Note: the PDK is modified. The flow below ran on IHP SG13G2 with a modified .lib file, in which the cells' delays, pin capacitances and power were randomly rescaled. The results are therefore not those of the original IHP SG13G2. The other PDK files (.lef, .gds, wire RC) are unchanged.

$ cat config.mk
export PLATFORM = ihp-sg13g2
export DESIGN_NAME = seg_source_arbiter
export DESIGN_NICKNAME = d
export VERILOG_FILES = /design/src/rtl/seg_pkg.sv /design/src/rtl/ms_tick_gen.sv /design/src/rtl/seg_source_arbiter.sv
export SDC_FILE = /design/constraint.sdc
export NUM_CORES = 1
export LEC_CHECK = 0
export BUFFER_PORTS_ARGS = -buffer_cell sg13g2_buf_2
export CAP_MARGIN = 10
export CORE_ASPECT_RATIO = 1.2
export CORE_UTILIZATION = 35
export DETAILED_ROUTE_END_ITERATION = 16
export GPL_TIMING_DRIVEN = 0
export LIB_FILES = /design/modified/sg13g2_stdcell_typ_1p20V_25C.lib
export PLACE_DENSITY_LB_ADDON = 0.3
export SLEW_MARGIN = 10
export SYNTH_ARGS = -nofsm -noshare
export SYNTH_HDL_FRONTEND = slang
export SYNTH_SLANG_ARGS = --single-unit
$ cat constraint.sdc
create_clock -name clk -period 2.9 [get_ports clk]
set_input_delay 0.435 -clock clk [delete_from_list [all_inputs] [get_ports clk]]
set_output_delay 0.435 -clock clk [all_outputs]
set_load 0.1 [all_outputs]
$ cat src/rtl/seg_pkg.sv
// Shared definitions for the segment-display source arbiter.
//   SRC_N / SRC_W : number of sources and width of a source index
//   DATA_W        : width of one source word
//   state_e       : arbiter state (IDLE = nothing granted, SHOW = a source is granted)
//   ms_ticks()    : clock cycles per millisecond for a given clock frequency
package seg_pkg;

   localparam int unsigned SRC_N  = 4;
   localparam int unsigned SRC_W  = 2;
   localparam int unsigned DATA_W = 32;

   typedef enum logic [0:0] {
      IDLE,
      SHOW
   } state_e;

   function automatic int unsigned ms_ticks(input int unsigned clk_freq);
      return clk_freq / 1000;
   endfunction

endpackage

$ cat src/rtl/ms_tick_gen.sv
// Millisecond prescaler.
//   clk   : clock
//   rst_n : asynchronous active-low reset
//   clear : restart the millisecond period (counter back to 0)
//   tick  : high for one cycle every CLK_FREQ/1000 cycles
module ms_tick_gen
   import seg_pkg::*;
#(
   parameter int unsigned CLK_FREQ = 100_000_000
) (
   input  logic clk,
   input  logic rst_n,
   input  logic clear,
   output logic tick
);

   localparam int unsigned TICKS = ms_ticks(CLK_FREQ);
   localparam int unsigned CNT_W = (TICKS > 1) ? $clog2(TICKS) : 1;
   localparam logic [CNT_W-1:0] CNT_LAST = CNT_W'(TICKS - 1);

   logic [CNT_W-1:0] cnt_q, cnt_d;

   assign tick = (cnt_q == CNT_LAST);

   always_comb begin
      cnt_d = cnt_q + 1'b1;
      if (clear || tick) begin
         cnt_d = '0;
      end
   end

   always_ff @(posedge clk or negedge rst_n) begin
      if (!rst_n) begin
         cnt_q <= '0;
      end else begin
         cnt_q <= cnt_d;
      end
   end

endmodule

$ cat src/rtl/seg_source_arbiter.sv
// Picks one of four sources for a 32-bit segment display: round-robin with a minimum
// dwell time per source, optional pinning, and immediate re-grant when the shown
// source goes away.
//   clk, rst_n   : clock, asynchronous active-low reset
//   src_valid    : per-source display request
//   src_data     : source i word on bits [32*i+31:32*i]
//   pin_en/sel   : force display of source pin_sel while it is valid
//   disp_data    : registered word of the granted source (0 when blank)
//   disp_src     : granted source index (held while blank)
//   disp_blank   : nothing granted
//   switch_pulse : one-cycle pulse on every new grant
module seg_source_arbiter
   import seg_pkg::*;
#(
   parameter int unsigned CLK_FREQ = 100_000_000,
   parameter int unsigned DWELL_MS = 500
) (
   input  logic                    clk,
   input  logic                    rst_n,
   input  logic [SRC_N-1:0]        src_valid,
   input  logic [SRC_N*DATA_W-1:0] src_data,
   input  logic                    pin_en,
   input  logic [SRC_W-1:0]        pin_sel,
   output logic [DATA_W-1:0]       disp_data,
   output logic [SRC_W-1:0]        disp_src,
   output logic                    disp_blank,
   output logic                    switch_pulse
);

   localparam int unsigned DW_W = (DWELL_MS > 1) ? $clog2(DWELL_MS) : 1;
   localparam logic [DW_W-1:0] DWELL_LAST = DW_W'(DWELL_MS - 1);

   state_e            state_q, state_d;
   logic [SRC_W-1:0]  src_q, src_d;
   logic [DATA_W-1:0] data_q, data_d;
   logic              blank_q, blank_d;
   logic              pulse_q, pulse_d;
   logic [SRC_W-1:0]  last_q, last_d;
   logic [DW_W-1:0]   dwell_q, dwell_d;

   logic              tick;
   logic              grant;
   logic [SRC_W-1:0]  new_src;
   logic [SRC_W-1:0]  rr_idx;
   logic              any_valid, pin_ok, cur_valid, expire;
   logic [DATA_W-1:0] slice [SRC_N];

   ms_tick_gen #(
      .CLK_FREQ (CLK_FREQ)
   ) u_ms_tick_gen (
      .clk   (clk),
      .rst_n (rst_n),
      .clear (grant),
      .tick  (tick)
   );

   always_comb begin
      for (int unsigned i = 0; i < SRC_N; i++) begin
         slice[i] = src_data[i*DATA_W +: DATA_W];
      end
   end

   // Round-robin: first valid source after last_q; wraps to last_q itself on the 4th probe.
   always_comb begin
      rr_idx = last_q;
      for (int unsigned k = SRC_N; k >= 1; k--) begin
         if (src_valid[last_q + SRC_W'(k)]) begin
            rr_idx = last_q + SRC_W'(k);
         end
      end
   end

   assign any_valid = |src_valid;
   assign pin_ok    = pin_en && src_valid[pin_sel];
   assign cur_valid = src_valid[src_q];
   assign expire    = tick && (dwell_q == DWELL_LAST);

   always_comb begin
      state_d = state_q;
      src_d   = src_q;
      data_d  = data_q;
      blank_d = blank_q;
      pulse_d = 1'b0;
      last_d  = last_q;
      grant   = 1'b0;
      new_src = src_q;

      unique case (state_q)
         IDLE: begin
            if (any_valid) begin
               grant   = 1'b1;
               new_src = pin_ok ? pin_sel : rr_idx;
               pulse_d = 1'b1;
               state_d = SHOW;
            end
         end
         SHOW: begin
            if (pin_ok) begin
               if (pin_sel != src_q) begin
                  grant   = 1'b1;
                  new_src = pin_sel;
                  pulse_d = 1'b1;
               end else if (expire) begin
                  grant = 1'b1;  // pinned: restart dwell, no rotation
               end
            end else if (!cur_valid) begin
               // Drop takes precedence over a coinciding expiry.
               if (any_valid) begin
                  grant   = 1'b1;
                  new_src = rr_idx;
                  pulse_d = 1'b1;
               end else begin
                  state_d = IDLE;
               end
            end else if (expire) begin
               grant   = 1'b1;
               new_src = rr_idx;
               pulse_d = (rr_idx != src_q);
            end
         end
      endcase

      if (state_d == SHOW) begin
         src_d   = new_src;
         data_d  = slice[new_src];
         blank_d = 1'b0;
         if (grant) begin
            last_d = new_src;
         end
      end else begin
         data_d  = '0;
         blank_d = 1'b1;
      end
   end

   always_comb begin
      dwell_d = dwell_q;
      if (grant) begin
         dwell_d = '0;
      end else if (tick) begin
         dwell_d = (dwell_q == DWELL_LAST) ? '0 : dwell_q + 1'b1;
      end
   end

   always_ff @(posedge clk or negedge rst_n) begin
      if (!rst_n) begin
         state_q <= IDLE;
         src_q   <= '0;
         data_q  <= '0;
         blank_q <= 1'b1;
         pulse_q <= 1'b0;
         last_q  <= SRC_W'(SRC_N - 1);
         dwell_q <= '0;
      end else begin
         state_q <= state_d;
         src_q   <= src_d;
         data_q  <= data_d;
         blank_q <= blank_d;
         pulse_q <= pulse_d;
         last_q  <= last_d;
         dwell_q <= dwell_d;
      end
   end

   assign disp_data    = data_q;
   assign disp_src     = src_q;
   assign disp_blank   = blank_q;
   assign switch_pulse = pulse_q;

endmodule
$ cat ihp-sg13g2_excerpts/config.mk
# Excerpt of ihp-sg13g2/config.mk
# The design's config.mk overrides what is set with ?=.
export DONT_USE_CELLS += \
sg13g2_lgcp_1 \
sg13g2_sighold \
sg13g2_slgcp_1 \
sg13g2_dfrbp_2
export MIN_ROUTING_LAYER    ?= Metal2
export MAX_ROUTING_LAYER    ?= Metal5
$ cat ihp-sg13g2_excerpts/tech.lef
# Excerpt of ihp-sg13g2/lef/sg13g2_tech.lef
LAYER Metal1
  TYPE ROUTING ;
  DIRECTION HORIZONTAL ;
  PITCH 0.42 ;
  WIDTH 0.16 ;
END Metal1
LAYER Metal2
  TYPE ROUTING ;
  DIRECTION VERTICAL ;
  PITCH 0.48 ;
  WIDTH 0.20 ;
END Metal2
LAYER Metal3
  TYPE ROUTING ;
  DIRECTION HORIZONTAL ;
  PITCH 0.42 ;
  WIDTH 0.20 ;
END Metal3
LAYER Metal4
  TYPE ROUTING ;
  DIRECTION VERTICAL ;
  PITCH 0.48 ;
  WIDTH 0.20 ;
END Metal4
LAYER Metal5
  TYPE ROUTING ;
  DIRECTION HORIZONTAL ;
  PITCH 0.42 ;
  WIDTH 0.20 ;
END Metal5
# Excerpt of ihp-sg13g2/lef/sg13g2_stdcell.lef
SITE CoreSite
  CLASS CORE ;
  SIZE 0.48 BY 3.78 ;
END CoreSite
$ cat ihp-sg13g2_excerpts/setRC.tcl
# Excerpt of ihp-sg13g2/setRC.tcl
# Resistance in kohm and capacitance in pF, per um of wire. Final timing uses extracted values instead.
set_layer_rc -layer Metal2 -resistance 2.53519E-03 -capacitance 1.69121E-04
set_layer_rc -layer Metal3 -resistance 1.54329E-03 -capacitance 1.82832E-04
set_layer_rc -layer Metal4 -resistance 6.31424E-04 -capacitance 1.66454E-04
set_layer_rc -layer Metal5 -resistance 6.84051E-04 -capacitance 8.57431E-05
set_wire_rc -signal -resistance 2.07259E-03 -capacitance 1.73072E-04
set_wire_rc -clock -resistance 2.48603E-03 -capacitance 1.44812E-04
$ cat ihp-sg13g2_excerpts/modified/cells.lib
/* modified .lib: these are not the original PDK's values */
/* Excerpt of the modified library that the flow read. Cells: for some kinds of gate, the type with
   the most total area after synthesis of the first run. It also covers part of the worst setup path
   after layout of the first run. Some of that path's arcs have their delay table, with only the
   index points near the path's slews and loads. Where several tables fit an arc's edges, the
   slowest sets its delay; tables that set no delay on this path are left out. Further tables are
   examples, with their first few index points only. Everything else is left out. */
/* /design/modified/sg13g2_stdcell_typ_1p20V_25C.lib (modified) */
library (sg13g2_stdcell_typ_1p20V_25C) {
  delay_model : table_lookup;
  capacitive_load_unit (1,pf);
  leakage_power_unit : "1pW";
  time_unit : "1ns";
  voltage_unit : "1V";
  nom_voltage : 1.2;
  power_lut_template (POWER_7x7ds1) {
    variable_1 : input_transition_time;
    variable_2 : total_output_net_capacitance;
  }
  lu_table_template (TIMING_DELAY_7x7ds1) {
    variable_1 : input_net_transition;
    variable_2 : total_output_net_capacitance;
  }
  power_lut_template (passive_POWER_7x1ds1) {
    variable_1 : input_transition_time;
  }
  cell (sg13g2_a21oi_1) {
    area : 9.072;
    cell_leakage_power : 74.41;
    pin (Y) {
      direction : "output";
      function : "!((A1*A2)+B1)";
      max_capacitance : 0.3;
    }
    pin (A1) {
      direction : "input";
      capacitance : 0.00385782;
    }
    pin (A2) {
      direction : "input";
      capacitance : 0.00390335;
    }
    pin (B1) {
      direction : "input";
      capacitance : 0.00368421;
    }
  }
  cell (sg13g2_a221oi_1) {
    area : 14.5152;
    pin (Y) {
      direction : "output";
      function : "!((A1*A2)+(B1*B2)+C1)";
      max_capacitance : 0.3;
      timing () {
        related_pin : "A1";
        timing_sense : negative_unate;
        timing_type : combinational;
        when : "(A2 * B1 * !B2 * !C1)";
        cell_rise (TIMING_DELAY_7x7ds1) {
          index_1 ("0.0186, 0.0966");
          index_2 ("0.001, 0.0234");
          values ( \
            "0.109994, 0.316571", \
            "0.139191, 0.347934" \
          );
        }
      }
    }
    pin (A1) {
      direction : "input";
      capacitance : 0.00379718;
    }
    pin (A2) {
      direction : "input";
      capacitance : 0.00384316;
    }
    pin (B1) {
      direction : "input";
      capacitance : 0.0037434;
    }
    pin (B2) {
      direction : "input";
      capacitance : 0.00386636;
    }
    pin (C1) {
      direction : "input";
      capacitance : 0.00365555;
    }
  }
  cell (sg13g2_and2_1) {
    area : 9.072;
    cell_leakage_power : 110.088;
    pin (X) {
      direction : "output";
      function : "(A*B)";
      max_capacitance : 0.3;
      timing () {
        related_pin : "B";
        timing_sense : positive_unate;
        timing_type : combinational;
        cell_fall (TIMING_DELAY_7x7ds1) {
          index_1 ("0.0186, 0.0966, 0.174");
          index_2 ("0.001, 0.0234, 0.039");
          values ( \
            "0.0608304, 0.116785, 0.151488", \
            "0.0963922, 0.153467, 0.188312", \
            "0.119653, 0.178062, 0.213026" \
          );
        }
      }
      internal_power () {
        related_pin : "B";
        rise_power (POWER_7x7ds1) {
          index_1 ("0.0186, 0.0966, 0.174");
          index_2 ("0.001, 0.0234, 0.039");
          values ( \
            "0.00707219, 0.00743644, 0.00743857", \
            "0.00684907, 0.00717514, 0.00726232", \
            "0.00680842, 0.00708023, 0.00711169" \
          );
        }
      }
    }
    pin (A) {
      direction : "input";
      capacitance : 0.00254256;
    }
    pin (B) {
      direction : "input";
      capacitance : 0.00253612;
    }
  }
  cell (sg13g2_buf_16) {
    area : 45.36;
    cell_leakage_power : 1122.17;
    pin (X) {
      direction : "output";
      function : "A";
      max_capacitance : 4.8;
      timing () {
        related_pin : "A";
        timing_sense : positive_unate;
        timing_type : combinational;
        cell_rise (TIMING_DELAY_7x7ds1) {
          index_1 ("0.0966, 0.174");
          index_2 ("0.001, 0.3744");
          values ( \
            "0.160073, 0.288607", \
            "0.201824, 0.333806" \
          );
        }
      }
    }
    pin (A) {
      direction : "input";
      capacitance : 0.0197779;
    }
  }
  cell (sg13g2_dfrbpq_1) {
    area : 48.9888;
    cell_leakage_power : 372.677;
    pin (Q) {
      direction : "output";
      function : "IQ";
      max_capacitance : 0.3;
    }
    pin (CLK) {
      direction : "input";
      capacitance : 0.00296356;
      internal_power () {
        rise_power (passive_POWER_7x1ds1) {
          index_1 ("0.0186, 0.0966, 0.174");
          values ( \
            "0.00762229, 0.00735574, 0.00737396" \
          );
        }
      }
    }
    pin (D) {
      direction : "input";
      capacitance : 0.00151899;
    }
    pin (RESET_B) {
      direction : "input";
      capacitance : 0.00544273;
    }
    ff (IQ,IQN) {
      clear : "RESET_B'";
      clocked_on : "CLK";
      next_state : "D";
    }
  }
  cell (sg13g2_dfrbpq_2) {
    area : 50.8032;
    pin (Q) {
      direction : "output";
      function : "IQ";
      max_capacitance : 0.6;
      timing () {
        related_pin : "CLK";
        timing_sense : non_unate;
        timing_type : rising_edge;
        cell_fall (TIMING_DELAY_7x7ds1) {
          index_1 ("0.0186, 0.0966");
          index_2 ("0.001, 0.0468");
          values ( \
            "0.25353, 0.348337", \
            "0.310647, 0.405344" \
          );
        }
      }
    }
    pin (CLK) {
      direction : "input";
      capacitance : 0.00297359;
    }
    pin (D) {
      direction : "input";
      capacitance : 0.00152291;
    }
    pin (RESET_B) {
      direction : "input";
      capacitance : 0.00548987;
    }
    ff (IQ,IQN) {
      clear : "RESET_B'";
      clocked_on : "CLK";
      next_state : "D";
    }
  }
  cell (sg13g2_inv_1) {
    area : 5.4432;
    cell_leakage_power : 34.6518;
    pin (Y) {
      direction : "output";
      function : "!(A)";
      max_capacitance : 0.3;
      timing () {
        related_pin : "A";
        timing_sense : negative_unate;
        timing_type : combinational;
        cell_rise (TIMING_DELAY_7x7ds1) {
          index_1 ("0.0186, 0.0966");
          index_2 ("0.001, 0.0234");
          values ( \
            "0.0191252, 0.0789541", \
            "0.0370451, 0.118462" \
          );
        }
      }
    }
    pin (A) {
      direction : "input";
      capacitance : 0.00329757;
    }
  }
  cell (sg13g2_mux4_1) {
    area : 38.1024;
    cell_leakage_power : 399.879;
    pin (X) {
      direction : "output";
      function : "(A0*(!S0*!S1))+(A1*(S0*!S1))+(A2*(!S0*S1))+(A3*(S0*S1))";
      max_capacitance : 0.3;
      timing () {
        related_pin : "S0";
        timing_sense : negative_unate;
        timing_type : combinational;
        when : "(A2 * !A3 * S1)";
        cell_rise (TIMING_DELAY_7x7ds1) {
          index_1 ("0.0186, 0.0966");
          index_2 ("0.001, 0.0234");
          values ( \
            "0.244333, 0.356399", \
            "0.296181, 0.4087" \
          );
        }
      }
      internal_power () {
        related_pin : "S1";
        rise_power (POWER_7x7ds1) {
          index_1 ("0.0186, 0.0966");
          index_2 ("0.001, 0.0234, 0.039");
          values ( \
            "0.00654409, 0.00680739, 0.00684761", \
            "0.00680229, 0.0071212, 0.00714214" \
          );
        }
      }
    }
    pin (A0) {
      direction : "input";
      capacitance : 0.00297717;
    }
    pin (A1) {
      direction : "input";
      capacitance : 0.00295292;
    }
    pin (A2) {
      direction : "input";
      capacitance : 0.00297572;
    }
    pin (A3) {
      direction : "input";
      capacitance : 0.00304181;
    }
    pin (S0) {
      direction : "input";
      capacitance : 0.00882619;
    }
    pin (S1) {
      direction : "input";
      capacitance : 0.00536931;
    }
  }
  cell (sg13g2_nand3_1) {
    area : 9.072;
    cell_leakage_power : 87.1848;
    pin (Y) {
      direction : "output";
      function : "!(A*B*C)";
      max_capacitance : 0.3;
      timing () {
        related_pin : "B";
        timing_sense : negative_unate;
        timing_type : combinational;
        cell_fall (TIMING_DELAY_7x7ds1) {
          index_1 ("0.0186, 0.0966");
          index_2 ("0.001, 0.0234, 0.039");
          values ( \
            "0.0501159, 0.177324, 0.264745", \
            "0.0745428, 0.209681, 0.297543" \
          );
        }
      }
    }
    pin (A) {
      direction : "input";
      capacitance : 0.0025054;
    }
    pin (B) {
      direction : "input";
      capacitance : 0.00261826;
    }
    pin (C) {
      direction : "input";
      capacitance : 0.00259188;
    }
  }
  cell (sg13g2_nor2_1) {
    area : 7.2576;
    cell_leakage_power : 66.3388;
    pin (Y) {
      direction : "output";
      function : "!(A+B)";
      max_capacitance : 0.3;
      timing () {
        related_pin : "A";
        timing_sense : negative_unate;
        timing_type : combinational;
        cell_rise (TIMING_DELAY_7x7ds1) {
          index_1 ("0.0186, 0.0966");
          index_2 ("0.001, 0.0234");
          values ( \
            "0.0474011, 0.195396", \
            "0.07414, 0.230565" \
          );
        }
      }
    }
    pin (A) {
      direction : "input";
      capacitance : 0.00304068;
    }
    pin (B) {
      direction : "input";
      capacitance : 0.00291906;
    }
  }
  cell (sg13g2_o21ai_1) {
    area : 9.072;
    cell_leakage_power : 75.984;
    pin (Y) {
      direction : "output";
      function : "!((A1+A2)*B1)";
      max_capacitance : 0.3;
      timing () {
        related_pin : "A1";
        timing_sense : negative_unate;
        timing_type : combinational;
        cell_rise (TIMING_DELAY_7x7ds1) {
          index_1 ("0.0186, 0.0966");
          index_2 ("0.001, 0.0234, 0.039");
          values ( \
            "0.0688467, 0.230336, 0.340914", \
            "0.0982087, 0.263713, 0.374582" \
          );
        }
      }
    }
    pin (A1) {
      direction : "input";
      capacitance : 0.00354013;
    }
    pin (A2) {
      direction : "input";
      capacitance : 0.00350763;
    }
    pin (B1) {
      direction : "input";
      capacitance : 0.00337011;
    }
  }
  cell (sg13g2_or3_1) {
    area : 12.7008;
    cell_leakage_power : 58.523;
    pin (X) {
      direction : "output";
      function : "(A+B+C)";
      max_capacitance : 0.3;
      timing () {
        related_pin : "A";
        timing_sense : positive_unate;
        timing_type : combinational;
        cell_rise (TIMING_DELAY_7x7ds1) {
          index_1 ("0.0186, 0.0966");
          index_2 ("0.001, 0.0234");
          values ( \
            "0.0774677, 0.158636", \
            "0.12653, 0.208172" \
          );
        }
      }
    }
    pin (A) {
      direction : "input";
      capacitance : 0.00277583;
    }
    pin (B) {
      direction : "input";
      capacitance : 0.00270456;
    }
    pin (C) {
      direction : "input";
      capacitance : 0.0025713;
    }
  }
  cell (sg13g2_xor2_1) {
    area : 14.5152;
    cell_leakage_power : 149.702;
    pin (X) {
      direction : "output";
      function : "(A^B)";
      max_capacitance : 0.3;
      timing () {
        related_pin : "A";
        timing_sense : non_unate;
        timing_type : combinational;
        cell_rise (TIMING_DELAY_7x7ds1) {
          index_1 ("0.0186, 0.0966");
          index_2 ("0.001, 0.0234");
          values ( \
            "0.101596, 0.329854", \
            "0.151098, 0.387117" \
          );
        }
      }
    }
    pin (A) {
      direction : "input";
      capacitance : 0.00677942;
    }
    pin (B) {
      direction : "input";
      capacitance : 0.00606002;
    }
  }
}
(results with the modified .lib)
# Word-level counts from Yosys, hierarchy flattened
# Cells that the tools add are included.
[totals]
reg_bits = 65
inputBits = 137
wordCells = 75
[op_classes]
n_addsub = 5
order_cmp = 6
n_eq_ne = 4
n_mux = 44
bitwise_logic = 2
n_reduce_logical = 6
[ops]
columns = ["operator", "count"]
rows = [
  ["$mux W32", 3],
  ["$bmux W32 S2", 1],
  ["$mux W9", 3],
  ["$mux W2", 10],
  ["$add A17 B1 Y17 const B", 1],
  ["$eq A17 B17 Y1 const B", 1],
  ["$mux W1", 17],
  ["$mux W17", 1],
  ["$lt A2 B3 Y1 const B", 5],
  ["$bmux W1 S2", 5],
  ["$add A9 B1 Y9 const B", 1],
  ["$eq A9 B9 Y1 const B", 1],
  ["$pmux W1 S2", 3],
  ["$add A2 B2 Y2 const B", 2],
  ["$ne A2 B2 Y1", 2],
  ["$pmux W2 S2", 1],
  ["$reduce_or A4 Y1", 1],
  ["$ge A3 B3 Y1 const B", 1],
  ["$not A2 Y3", 1],
  ["$add A2 B1 Y2 const B", 1],
  ["$logic_and A1 B1 Y1", 2],
  ["$reduce_and A2 Y1", 1],
  ["$reduce_bool A2 Y1", 1],
  ["$logic_or A1 B1 Y1", 1],
  ["$not A1 Y1", 1],
]

# Longest topological paths before layout
# Gate-level depths: netlist of the first run.
[logic_depth]
depth_word = 15
depth_mapped = 12
ltp_nobuf = 8

# By module
# A second synthesis of the first run with hierarchy kept.
[unflattened]
cells_unflattened = 438
hier_area_um2 = 7234.0
[by_module_without_submodules]
columns = ["module", "n_inst", "cells_each", "area_each_um2"]
rows = [
  ["seg_source_arbiter", 1, 350, 5682.7],
  ["ms_tick_gen", 1, 88, 1551.3],
]

# Worst setup path before layout of the first run
# OpenSTA, ideal clock, no wires.
[synth_timing]
path_type = "register -> register"
from = "reg src_q[0] (netlist: disp_src[0])"
to = "reg data_q[10] (netlist: disp_data[10])"
arrival_time_ns = 2.668
required_time_ns = 2.720
setup_slack_ns = 0.053
stages_incl_launch_ff = 9
path_buffers = 3
cell_sequence = "dfrbpq_1 > buf_8 > mux4_1 > and2_1 > a221oi_1 > buf_8 > buf_16 > mux4_1 > and2_1"
[synth_between]
elab_chain_len = 10
[synth_lines]
columns = ["item", "line", "rtl"]
rows = [
  ["start, declared", "seg_source_arbiter.sv:34", "logic [SRC_W-1:0] src_q, src_d;"],
  ["start signal, assigned", "seg_source_arbiter.sv:156", "src_q <= src_d;"],
  ["$bmux W1 S2", "seg_source_arbiter.sv:75", "assign cur_valid = src_valid[src_q];"],
  ["$mux W1 (not written as such)", "seg_source_arbiter.sv:75", ""],
  ["$mux W2", "seg_source_arbiter.sv:106", "end else if (!cur_valid) begin"],
  ["$mux W2", "seg_source_arbiter.sv:98", "if (pin_ok) begin"],
  ["$pmux W2 S2", "seg_source_arbiter.sv:88", "unique case (state_q)"],
  ["$not A2 Y3 (not written as such)", "seg_source_arbiter.sv:125", "data_d = slice[new_src];"],
  ["$bmux W32 S2", "seg_source_arbiter.sv:125", ""],
  ["$mux W32 (not written as such) (2 in a row)", "seg_source_arbiter.sv:125", ""],
  ["$mux W32 *", "seg_source_arbiter.sv:123", "if (state_d == SHOW) begin"],
  ["net data_d[10]", "seg_source_arbiter.sv:35", "logic [DATA_W-1:0] data_q, data_d;"],
  ["end signal, assigned", "seg_source_arbiter.sv:157", "data_q <= data_d;"],
  ["end, declared", "seg_source_arbiter.sv:35", ""],
]
# The timed path passes the listed nets; every way through them passes the cells marked *. The select of a mux whose other input is x is not followed.
# A chain may end at the register's enable or synchronous reset.

# Worst setup path in the final report of the first run
[layout_timing]
from = "reg src_q[0] (netlist: disp_src[0])"
to = "reg data_q[4] (netlist: disp_data[4])"
# The elaborated chain is that of the path after synthesis.

# Cells and area after synthesis of the first run, for the excerpt's cell types
[synth_cell_usage]
columns = ["cell_type", "count", "area_um2"]
rows = [
  ["dfrbpq_1", 65, 3184.3],
  ["mux4_1", 33, 1257.4],
  ["and2_1", 38, 344.7],
  ["buf_16", 6, 272.2],
  ["nor2_1", 30, 217.7],
  ["xor2_1", 14, 203.2],
  ["nand3_1", 13, 117.9],
  ["o21ai_1", 12, 108.9],
  ["a21oi_1", 11, 99.8],
  ["or3_1", 5, 63.5],
  ["inv_1", 7, 38.1],
  ["a221oi_1", 2, 29.0],
  ["types not in the excerpt (25)", 100, 1226.5],
  ["total", 336, 7163.2],
]

# Slew, load and delay along the final worst setup path of the first run
# Extracted parasitics: loads include the wires, and delays are computed at the effective capacitance, not at the whole load.
[layout_path_start]
path_type = "register -> register"
launch_clk_at_ns = 0.5820
[layout_path_arcs]
columns = ["cell_type", "arc", "edges", "wire_delay_in_ns", "input_transition_ns", "fanout", "load_pF", "cell_delay_ns"]
rows = [
  ["dfrbpq_2", "CLK to Q", "rise to fall", 0.0000, 0.0591, 2, 0.0142, 0.3105],
  ["buf_8", "A to X", "fall to fall", 0.0002, 0.0530, 2, 0.0220, 0.1485],
  ["buf_8", "A to X", "fall to fall", 0.0005, 0.0421, 8, 0.0477, 0.1550],
  ["mux4_1", "S0 to X", "fall to rise", 0.0004, 0.0560, 4, 0.0189, 0.3588],
  ["buf_1", "A to X", "rise to rise", 0.0002, 0.1337, 2, 0.0073, 0.1908],
  ["nand3_1", "B to Y", "rise to fall", 0.0000, 0.0718, 1, 0.0047, 0.0888],
  ["a221oi_1", "A1 to Y", "fall to rise", 0.0000, 0.0907, 1, 0.0120, 0.2393],
  ["buf_8", "A to X", "rise to rise", 0.0001, 0.2298, 4, 0.0833, 0.2810],
  ["buf_16", "A to X", "rise to rise", 0.0040, 0.1021, 3, 0.0377, 0.1756],
  ["buf_8", "A to X", "rise to rise", 0.0007, 0.0458, 8, 0.0974, 0.1824],
  ["mux4_1", "S0 to X", "rise to fall", 0.0008, 0.1034, 1, 0.0080, 0.3640],
  ["and2_1", "B to X", "fall to fall", 0.0001, 0.0725, 1, 0.0021, 0.0881],
]
[layout_capture]
arrival_time_ns = 3.1720
required_time_ns = 3.3230
setup_slack_ns = 0.1510

(results with the modified .lib)
==> impl_results.md, run 1 <==
- First-pass detailed-route iteration total: 4
- Sequential area share after synthesis: 44.5%
- Maximum fanout along the worst path: 8
- Relative slew slack: about 83%
- # Max-Cap Violations: 0
- Clock Latency Late Sink: 0.58 ns
- Gpl congestion: about 0.6
- IO Count: ~170
- Detail Route Antenna Nets: 0
- DP Area: a little under 9000 sq um
- Status: complete, but fails checks
- Final cycle utilization of the critical path: 94.8%
- Mapped Avg Cell Area: 21.3 sq um
- WL Metal3: ~6.8 mm
- Area Growth Syn to Fin: 39.4%
- Min cycle time layout: 2.75 ns
- Register-to-Register Path Depth: 11
- RSZ-0062 raised after global routing: false
- Largest cells by area after synthesis: dfrbpq_1 44%, mux4_1 18%, and2_1 4.8%
- Area leader, netlist: dfrbpq_1
- Max Clock Freq: 364 MHz
- CTS root buffer: buf_8
- Flops & latches, synth: 65
- CP max stage cell: mux4_1
- Failing checks: max-fanout violations
- HP Class: in -> reg
- CP Depth: 11
- Worst-Margin Slew: ~0.42 ns
- Top-area cell type share of the netlist area: 44.5%
- Port bufs: 172
- Hold Crit Depth: 3
- Antenna cells: 0
- Overflow after GRT: 0
- Synth cell count leaders: 65 x dfrbpq_1, 38 x and2_1, 33 x mux4_1
- Cell area after synthesis: 7160 sq um
- CP arrival: 3.17 ns
- LEAKAGE: 583 nW
- Final core utilization: 49.5%
- Metal4 WL: ~200 microns
- Buf+Inv Stages, Crit Path: 6
- Final Hold Fails: 0
- Worst slack at placement: -0.714 ns
- Post-detail-place hpwl: between 10 and 15 mm
- CP endpoint kind: flip-flop
- Synthesized netlist cell count: 336
- Vias per cell: slightly below 6
- Die area: 31700 sq um
- Row count: between 40 and 50
- Largest net degree at the start of global routing: 17
- First-pass GRT wire length: 25.1 mm
- Final wirelength: 16.6 mm
- Top FF cell, synth: dfrbpq_1
- Critical Path RT: 3.32 ns
- GRT Util Overall: 7.18%
- Die Ht: ~190 microns
- Syn_nets: roughly 470
- DRC viols: 0
- Antenna violations before repair: 0
- Number of global-route vias before repair: 3579
- Slew Viols, Final: 0
- Share of layout cells above drive strength 1: 42.0%
- Via count: approximately 3300
- NumNets Final: roughly 700
- Finished Cell Area: 9980 sq um
- Ys Warns: 1
- CTS tree: built
- Effective utilization at floorplan: 35.5%
- Wire length per cell: just under 30 microns
- Hold buffers post-CTS: 0
- Most common cell in the netlist: dfrbpq_1
- Iter 0 DRT Violations: 169
- Kind of start point of the critical path: flip-flop
- Core Box Area: around 20000 sq um
- CP dominant cell by count: buf_8
- H-tree depth: 4
- Die X: 166 microns
- Reg clk slew, reported paths: 0.06 ns
- Clock sinks: 65
- Clk buf depth: 2
- Crit Path Class: reg -> reg
- Slowest stage delay, CP: 0.36 ns
- Netlist cell types: 37
- Cells along the critical path: buf_8, buf_8, mux4_1, buf_1, nand3_1, a221oi_1, buf_8, buf_16, buf_8, mux4_1, and2_1
- Total CTS buffers: 17
- CP top delay family: buffers and inverters
- PwrDens: 468 nW/um^2
- Final setup vio count: 0
- Metal2 wire length: roughly 9.6 mm
- Worst setup margin: 0.151 ns
- Max VDD drop: 3.79 mV
- Tap Cells: 0
- Max-fanout violation count: 1
- Clk_skew: 0.00542 ns
-- per-stage QoR --
| stage | cells | hold slack (ns) | power [mW] | setup TNS, ns |
|---|---|---|---|---|
| after global routing | 572 | 0.265 | 4.87 | 0 |
| after detailed placement | 534 | 0.447 | 3.66 | -19.21 |
| after CTS | 571 | 0.280 | 4.68 | 0 |
| final | 572 | 0.308 | 4.68 | 0 |
| after floorplan | 336 | 0.413 | 3.20 | 0 |
| after global placement | 508 | 0.435 | 3.57 | 0 |
-- sequential cells by signal, summed over array words and instances, names as in the netlist --
| name | count |
|---|---|
| state_q | 1 |
| disp_src | 2 |
| dwell_q | 9 |
| u_ms_tick_gen.cnt_q | 17 |
| disp_data | 32 |
| switch_pulse | 1 |
| disp_blank | 1 |
| last_q | 2 |
-- layer usage --
layer / up-vias / track usage (%) / part of all wire, %
Metal5: - / 0 / 0
Metal4: 0 / 0 / 1.2
Metal3: 43 / 11.0 / 41
Metal2: 1500 / 18.4 / 58
Metal1: 1754 / - / -
-- worst paths after layout --
path / from / endpoint / slack [ns]
max: disp_src[0] / disp_data[4] / 0.15
min: src_data[69] / disp_data[5] / 0.31
max reg2reg: disp_src[0] / disp_data[4] / 0.15
min reg2reg: dwell_q[7] / dwell_q[7] / 0.47
max in group asynchronous: rst_n / disp_data[19] / 1.29
min in group asynchronous: rst_n / disp_data[8] / 0.92
-- cell families (layout without fill, tap and decap cells) --
group | count (synthesis) | in the layout | share of synthesized area [%]
compound gates | 30 | 30 | 4.18
xor+xnor | 23 | 23 | 4.66
buf+inv | 32 | 268 | 8.76
flops | 65 | 65 | 44.5
mux | 39 | 39 | 19.1
simple gates | 147 | 147 | 18.9
-- cell usage in the layout, fill, tap and decap left out, types with 2 or more instances in the layout --
cell / synthesis / routed
and4_1: 2 / 2
dfrbpq_1: 65 / 64
nand3_1: 13 / 13
mux4_1: 33 / 33
a21o_1: 4 / 4
buf_2: 1 / 190
nand3b_1: 2 / 2
and3_1: 2 / 2
or2_1: 4 / 4
o21ai_1: 12 / 12
xnor2_1: 9 / 9
inv_1: 7 / 7
buf_8: 8 / 17
nor2_1: 30 / 30
or3_1: 5 / 5
xor2_1: 14 / 14
a21oi_1: 11 / 11
nor3_1: 4 / 4
buf_1: 3 / 24
or4_1: 3 / 3
mux2_1: 6 / 6
nand2_1: 16 / 16
dlygate4sd2_1: 2 / 2
buf_4: 4 / 5
nor2b_1: 4 / 4
nand2b_1: 10 / 10
buf_16: 6 / 22
a221oi_1: 2 / 2
and2_1: 38 / 38
nand4_1: 9 / 9
-- cell type report --
type	instances	area, sq um
Fill cell	1137	10200
Multi-Input combinational cell	239	3350
Sequential cell	65	3190
Timing Repair Buffer	204	1930
Clock buffer	32	885
Buffer	24	579
Inverter	8	49.0
-- where the power goes --
group	internal [mW]	switching [mW]	total (mW)
sequential	1.09	0.0612	1.15
combinational	1.03	1.53	2.56
clock	0.601	0.360	0.961
total	2.72	1.95	4.68
-- worst min-delay path, delay by kind of cell --
family | cells | cell delay (ns)
simple gates | 1 | 0.08
mux | 1 | 0.24
buf+inv | 1 | 0.10
-- timing repair --
item	in CTS	in global routing
resized for setup	22	7
pin swaps	0	1
setup buffers	5	1
setup endpoints to repair	42	34
Note: power is estimated with default switching activity, not from simulation.
==> inputs of run 2 (changes only) <==
--- a/config.mk
+++ b/config.mk
@@ -10,7 +10,7 @@
 export CORE_ASPECT_RATIO = 1.2
 export CORE_UTILIZATION = 35
 export DETAILED_ROUTE_END_ITERATION = 16
-export GPL_TIMING_DRIVEN = 0
+export GPL_TIMING_DRIVEN = 1
 export LIB_FILES = /design/modified/sg13g2_stdcell_typ_1p20V_25C.lib
 export PLACE_DENSITY_LB_ADDON = 0.3
 export SLEW_MARGIN = 10
(results with the modified .lib)
==> run 2 against run 1 <==
The flow still finishes with violations (max-fanout violations). Cell area down 6.0%. Combinational power down 11%. Highest routed layer is now Metal5. Sequential share of layout area up 2.0 points. Sequential cell count unchanged. Global-route usage down 0.26 points. Fmax up 5.6%. Final cell count down 3.0%. Register-to-register slack better by 0.15 ns. First-iteration DRC count up 4.7%. Sequential power about the same. Largest power group unchanged. Hold slack worse by 0.11 ns.
==> impl_results.md, run 2 (synthesis gave the netlist of run 1 again) <==
- Status: complete, but fails checks
- Failing checks: max-fanout violations
- RSZ-0062 raised after global routing: false
- Via count: 3207
- Effective utilization at floorplan: a little over a third
- Final Hold Fails: 0
- Overflow after GRT: 0
- CTS tree: built
- Critical Path RT: 3.32 ns
- Most frequent cells in the layout: 193 x buf_2, 65 x dfrbpq_1, 38 x and2_1
- NumNets Final: 679
- P_int: 2.53 mW
- Core Box Area: 20200 sq um
- Max FFs per register: 32
- Tap Cells: 0
- Number of global-route vias before repair: roughly 3500
- Worst-Margin Slew: 0.397 ns
- Vias per cell: 5.78
- Clk buf depth: 2
- CP arrival: 3.03 ns
- Hold Slack: 0.197 ns
- Die X: 166 microns
- Share of layout cells above drive strength 1: 39.8%
- Final wirelength: 16.1 mm
- Die area: 31700 sq um
- H-tree depth: 4
- Switching power: roughly 1.9 mW
- Clk_skew: 0.00715 ns
- Logic gate share of total power: 51.6%
- Post-Layout Cell Count: 555
- Setup TNS: 0 ns
- Commonest non-fill, non-tap cell in the layout: buf_2
- Crit Path Class: reg -> reg
- HP Class: in -> async
- Relative slew slack: between 80% and 90%
- Row count: 41
- Final cycle utilization of the critical path: 89.8%
- Largest net degree at the start of global routing: 17
- Post-cts sizing count: 0
- Clock sinks: 65
- First-pass detailed-route iteration total: 5
- CP max stage cell: dfrbpq_1
- Detail Route Antenna Nets: 0
- Reg clk slew, reported paths: 0.06 ns
- Switch share: 42.5%
- Kind of start point of the critical path: flip-flop
- Maximum fanout along the worst path: 8
- Register-to-Register Path Depth: 10
- Final setup vio count: 0
- Clock power share: 21.9%
- Max-fanout violation count: 1
- Port bufs: 172
- GRT Util Overall: 6.92%
- Min cycle time layout: 2.60 ns
- First-pass GRT wire length: 24.1 mm
- Area Growth Syn to Fin: 31.0%
- Max VDD drop: about 3.4 mV
- CP dominant cell by count: buf_1
- Wire length per cell: just under 30 microns
- LEAKAGE: about 600 nW
- Gpl congestion: 0.611
- Iter 0 DRT Violations: roughly 180
- Die Ht: 192 microns
- Antenna cells: 0
- # Max-Cap Violations: 0
- Slew Viols, Final: 0
- Total CTS buffers: 17
- Slowest stage delay, CP: 0.45 ns
- Max Clock Freq: ~380 MHz
- Hold buffers post-CTS: 0
- Sequential power share: 26.5%
- CP endpoint kind: flip-flop
- IO Count: between 150 and 200
- Clock Latency Late Sink: 0.59 ns
- Dpl cells: 523
- Setup Buffers After CTS: 0
- CTS root buffer: buf_8
- Antenna violations before repair: 0
- PwrDens: 468 nW/um^2
- Final core utilization: 46.6%
- DRC viols: 0
- Cells along the critical path: buf_1, mux2_1, or2_1, o21ai_1, a21oi_1, a221oi_1, buf_8, buf_1, mux4_1, and2_1
- Post-detail-place hpwl: ~13 mm
==> run 2: final timing paths <==
kind                                              from                     end  slack, ns
min in group clk                          src_data[74]           disp_data[10]       0.31
worst min-delay path                             rst_n           disp_data[10]       0.20
max in group asynchronous                        rst_n           disp_data[25]       1.70
worst min register to register  u_ms_tick_gen.cnt_q[0]  u_ms_tick_gen.cnt_q[0]       0.49
worst max register to register             disp_src[0]           disp_data[25]       0.30
worst max-delay path                       disp_src[0]           disp_data[25]       0.30
==> run 2: through the flow <==
| step | instance area (sq um) | total power, mW | worst slack (ns) |
|---|---|---|---|
| detailed placement | 8500 | 3.46 | 0.192 |
| floorplan | 7160 | 3.20 | 0.0528 |
| finish | 9390 | 4.39 | 0.296 |
| global route | 9390 | 4.59 | 0.115 |
| CTS | 9390 | 4.44 | 0.282 |
| global placement | 8500 | 3.44 | 0.253 |
==> run 2: layout make-up <==
cell class,count,area [sq um]
clock buffer,32,885
fill,1189,10800
inverter,8,49.0
multi-input combinational,239,3350
sequential,65,3180
timing repair buffer,211,1920
==> run 2: power groups by stage <==
stage / sequential [mW] / clock (mW) / combinational, mW
floorplan: 1.99 / 0 / 1.20
finish: 1.16 / 0.962 / 2.27
detailed placement: 1.18 / 0 / 2.28
global route: 1.18 / 1.03 / 2.38
CTS: 1.17 / 0.984 / 2.29
global placement: 1.18 / 0 / 2.27
==> run 2: worst max-delay path: cells and delay by family, from the launching register on <==
kind                   cells  cell delay, ns
multiplexers               2            0.54
buffers and inverters      3            0.86
flip-flops                 1            0.45
AND/OR/NAND/NOR            2            0.22
AO/OA/AOI/OAI              3            0.37
==> run 2: routing by layer <==
metal | GRT usage, % | vias up | wire length [microns]
Metal1 | - | 1718 | -
Metal2 | 18.0 | 1436 | 9470
Metal3 | 10.4 | 51 | 6450
Metal4 | 0 | 2 | 213
Metal5 | 0 | - | 2
==> inputs of run 3 (changes only) <==
--- a/config.mk
+++ b/config.mk
@@ -7,8 +7,10 @@
 export LEC_CHECK = 0
 export BUFFER_PORTS_ARGS = -buffer_cell sg13g2_buf_2
 export CAP_MARGIN = 10
+export CELL_PAD_IN_SITES_DETAIL_PLACEMENT = 2
+export CELL_PAD_IN_SITES_GLOBAL_PLACEMENT = 2
 export CORE_ASPECT_RATIO = 1.2
-export CORE_UTILIZATION = 35
+export CORE_UTILIZATION = 33
 export DETAILED_ROUTE_END_ITERATION = 16
 export GPL_TIMING_DRIVEN = 1
 export LIB_FILES = /design/modified/sg13g2_stdcell_typ_1p20V_25C.lib
(results with the modified .lib)
==> run 3 against run 2 <==
The run still ends with max-fanout violations unresolved. Via count up 0.28%. Cell area about the same. Sequential power about the same. Fmax down 3.0%. Final cell count down 0.36%. Clock skew about the same. Non-clock buffer count down 2. Critical path type unchanged.
==> impl_results.md, run 3 (synthesis gave the netlist of run 1 again) <==
- Status: complete, but fails checks
- Failing checks: max-fanout violations
- Final wirelength: about 18 mm
- Vias per cell: 5.82
- Finished Cell Area: 9380 sq um
- Sequential power share: 26.3%
- Post-detail-place hpwl: 15.2 mm
- PwrDens: 472 nW/um^2
- P_int: roughly 2.5 mW
- Via count: 3216
- Largest net degree at the start of global routing: 17
- Tap Cells: 0
- Worst slack at placement: 0.100 ns
- Final setup vio count: 0
- Kind of start point of the critical path: flip-flop
- Min cycle time layout: 2.68 ns
- Clk_skew: 0.00669 ns
- Worst-Margin Slew: 0.424 ns
- Worst setup margin: around 0.22 ns
- Die area: 33300 sq um
- Clock sinks: 65
- DRC viols: 0
- Final Hold Fails: 0
- Antenna cells: 0
- Multi-input logic area: about 3400 sq um
- HP Class: in -> reg
- Gpl congestion: approximately 0.62
- Max FFs per register: 32
- RSZ-0062 raised after global routing: false
- GRT Util Overall: 7.54%
- CTS root buffer: buf_8
- DP Area: ~8500 sq um
- Wire length per cell: 33.2 microns
- Share of layout cells above drive strength 1: between 30% and 40%
- Port bufs: 172
- First-pass detailed-route iteration total: 4
- IO Count: between 150 and 200
- Effective utilization at floorplan: 33.7%
- Detail Route Antenna Nets: 0
- Crit Path Class: reg -> reg
- Row count: 42
- Overflow after GRT: 0
- CP endpoint kind: flip-flop
- Die Ht: 196 microns
- Max VDD drop: 5.75 mV
- Antenna violations before repair: 0
- Critical Path RT: 3.33 ns
- Commonest non-fill, non-tap cell in the layout: buf_2
- Setup TNS: 0 ns
- Switching power: 1.90 mW
- Max-fanout violation count: 1
- Iter 0 DRT Violations: 151
- Reg clk slew, reported paths: 0.06 ns
- Slew Viols, Final: 0
- Clock power share: 22.0%
- Final cycle utilization of the critical path: between 90% and 100%
- Core Box Area: roughly 21000 sq um
- H-tree depth: 4
- Switch share: 42.9%
- Number of global-route vias before repair: ~3700
- # Max-Cap Violations: 0
- Relative slew slack: 83.1%
- Total CTS buffers: 17
- NumNets Final: 677
- Power Total: 4.43 mW
- First-pass GRT wire length: 27.4 mm
- Clk buf depth: 2
- Logic gate share of total power: 51.7%
- Most frequent cells in the layout: 194 x buf_2, 65 x dfrbpq_1, 38 x and2_1
- Max Clock Freq: around 370 MHz
- Sequential Area: between 3000 and 4000 sq um
- Maximum fanout along the worst path: 8
- # fillers: 1370
- Die X: 169 microns
- Area Growth Syn to Fin: 31.0%
- CTS tree: built
- Clock Latency Late Sink: 0.59 ns
- LEAKAGE: 645 nW
- CP arrival: 3.11 ns
## run 3: worst max-delay path, stage by stage, from the launching register on
cell	delay [ns]
dfrbpq_1	0.35
nand4_1	0.20
nor4_1	0.22
nand4_1	0.25
a221oi_1	0.28
buf_8	0.27
buf_2	0.40
mux4_1	0.44
and2_1	0.09
## run 3: power by group through the flow
stage               clock (mW)  combinational [mW]  sequential [mW]
floorplan                    0                1.20             1.99
global placement             0                2.30             1.17
detailed placement           0                2.32             1.18
CTS                      0.995                2.32             1.17
global route              1.04                2.42             1.18
finish                   0.976                2.29             1.16
## run 3: what timing repair did
| item | 4_1_cts | 5_1_grt |
|---|---|---|
| setup endpoints to repair | 0 | 15 |
| resized for setup | 0 | 3 |
| setup buffers | 0 | 0 |
| hold buffers | 0 | 0 |
## run 3: path summary, 6_finish.rpt
| path | cells after the start | endpoint | slack (ns) | start |
|---|---|---|---|---|
| worst max register to register | 8 | disp_data[5] | 0.22 | dwell_q[4] |
| worst min-delay path | 3 | disp_data[14] | 0.30 | src_data[78] |
| worst min register to register | 2 | dwell_q[7] | 0.48 | dwell_q[7] |
| min in group asynchronous | 2 | disp_data[17] | 0.49 | rst_n |
| max in group asynchronous | 3 | u_ms_tick_gen.cnt_q[0] | 1.80 | rst_n |
| worst max-delay path | 8 | disp_data[5] | 0.22 | dwell_q[4] |
## run 3: cell type report
class | instances | share of cell area, %
Timing Repair Buffer | 209 | 20.4
Clock buffer | 32 | 9.44
Inverter | 8 | 0.522
Sequential cell | 65 | 33.9
Multi-Input combinational cell | 239 | 35.7
## run 3: per-stage QoR
step / util, % / cells / hold slack (ns)
2_1_floorplan: - / 336 / 0.413
4_1_cts: 44.1 / 553 / 0.277
5_1_grt: 44.1 / 553 / 0.269
6_report: 44.1 / 553 / 0.301
3_5_place_dp: 39.9 / 521 / 0.459
3_3_place_gp: 39.9 / 521 / 0.441
## run 3: metal layers
metal | part of all wire (%) | track usage [%] | routed length, microns | vias up
Metal1 | - | - | - | 1705
Metal4 | 0.62 | 0.108 | 113 | 0
Metal3 | 43 | 11.3 | 7850 | 16
Metal5 | 0 | 0 | 0 | -
Metal2 | 57 | 19.7 | 10400 | 1495
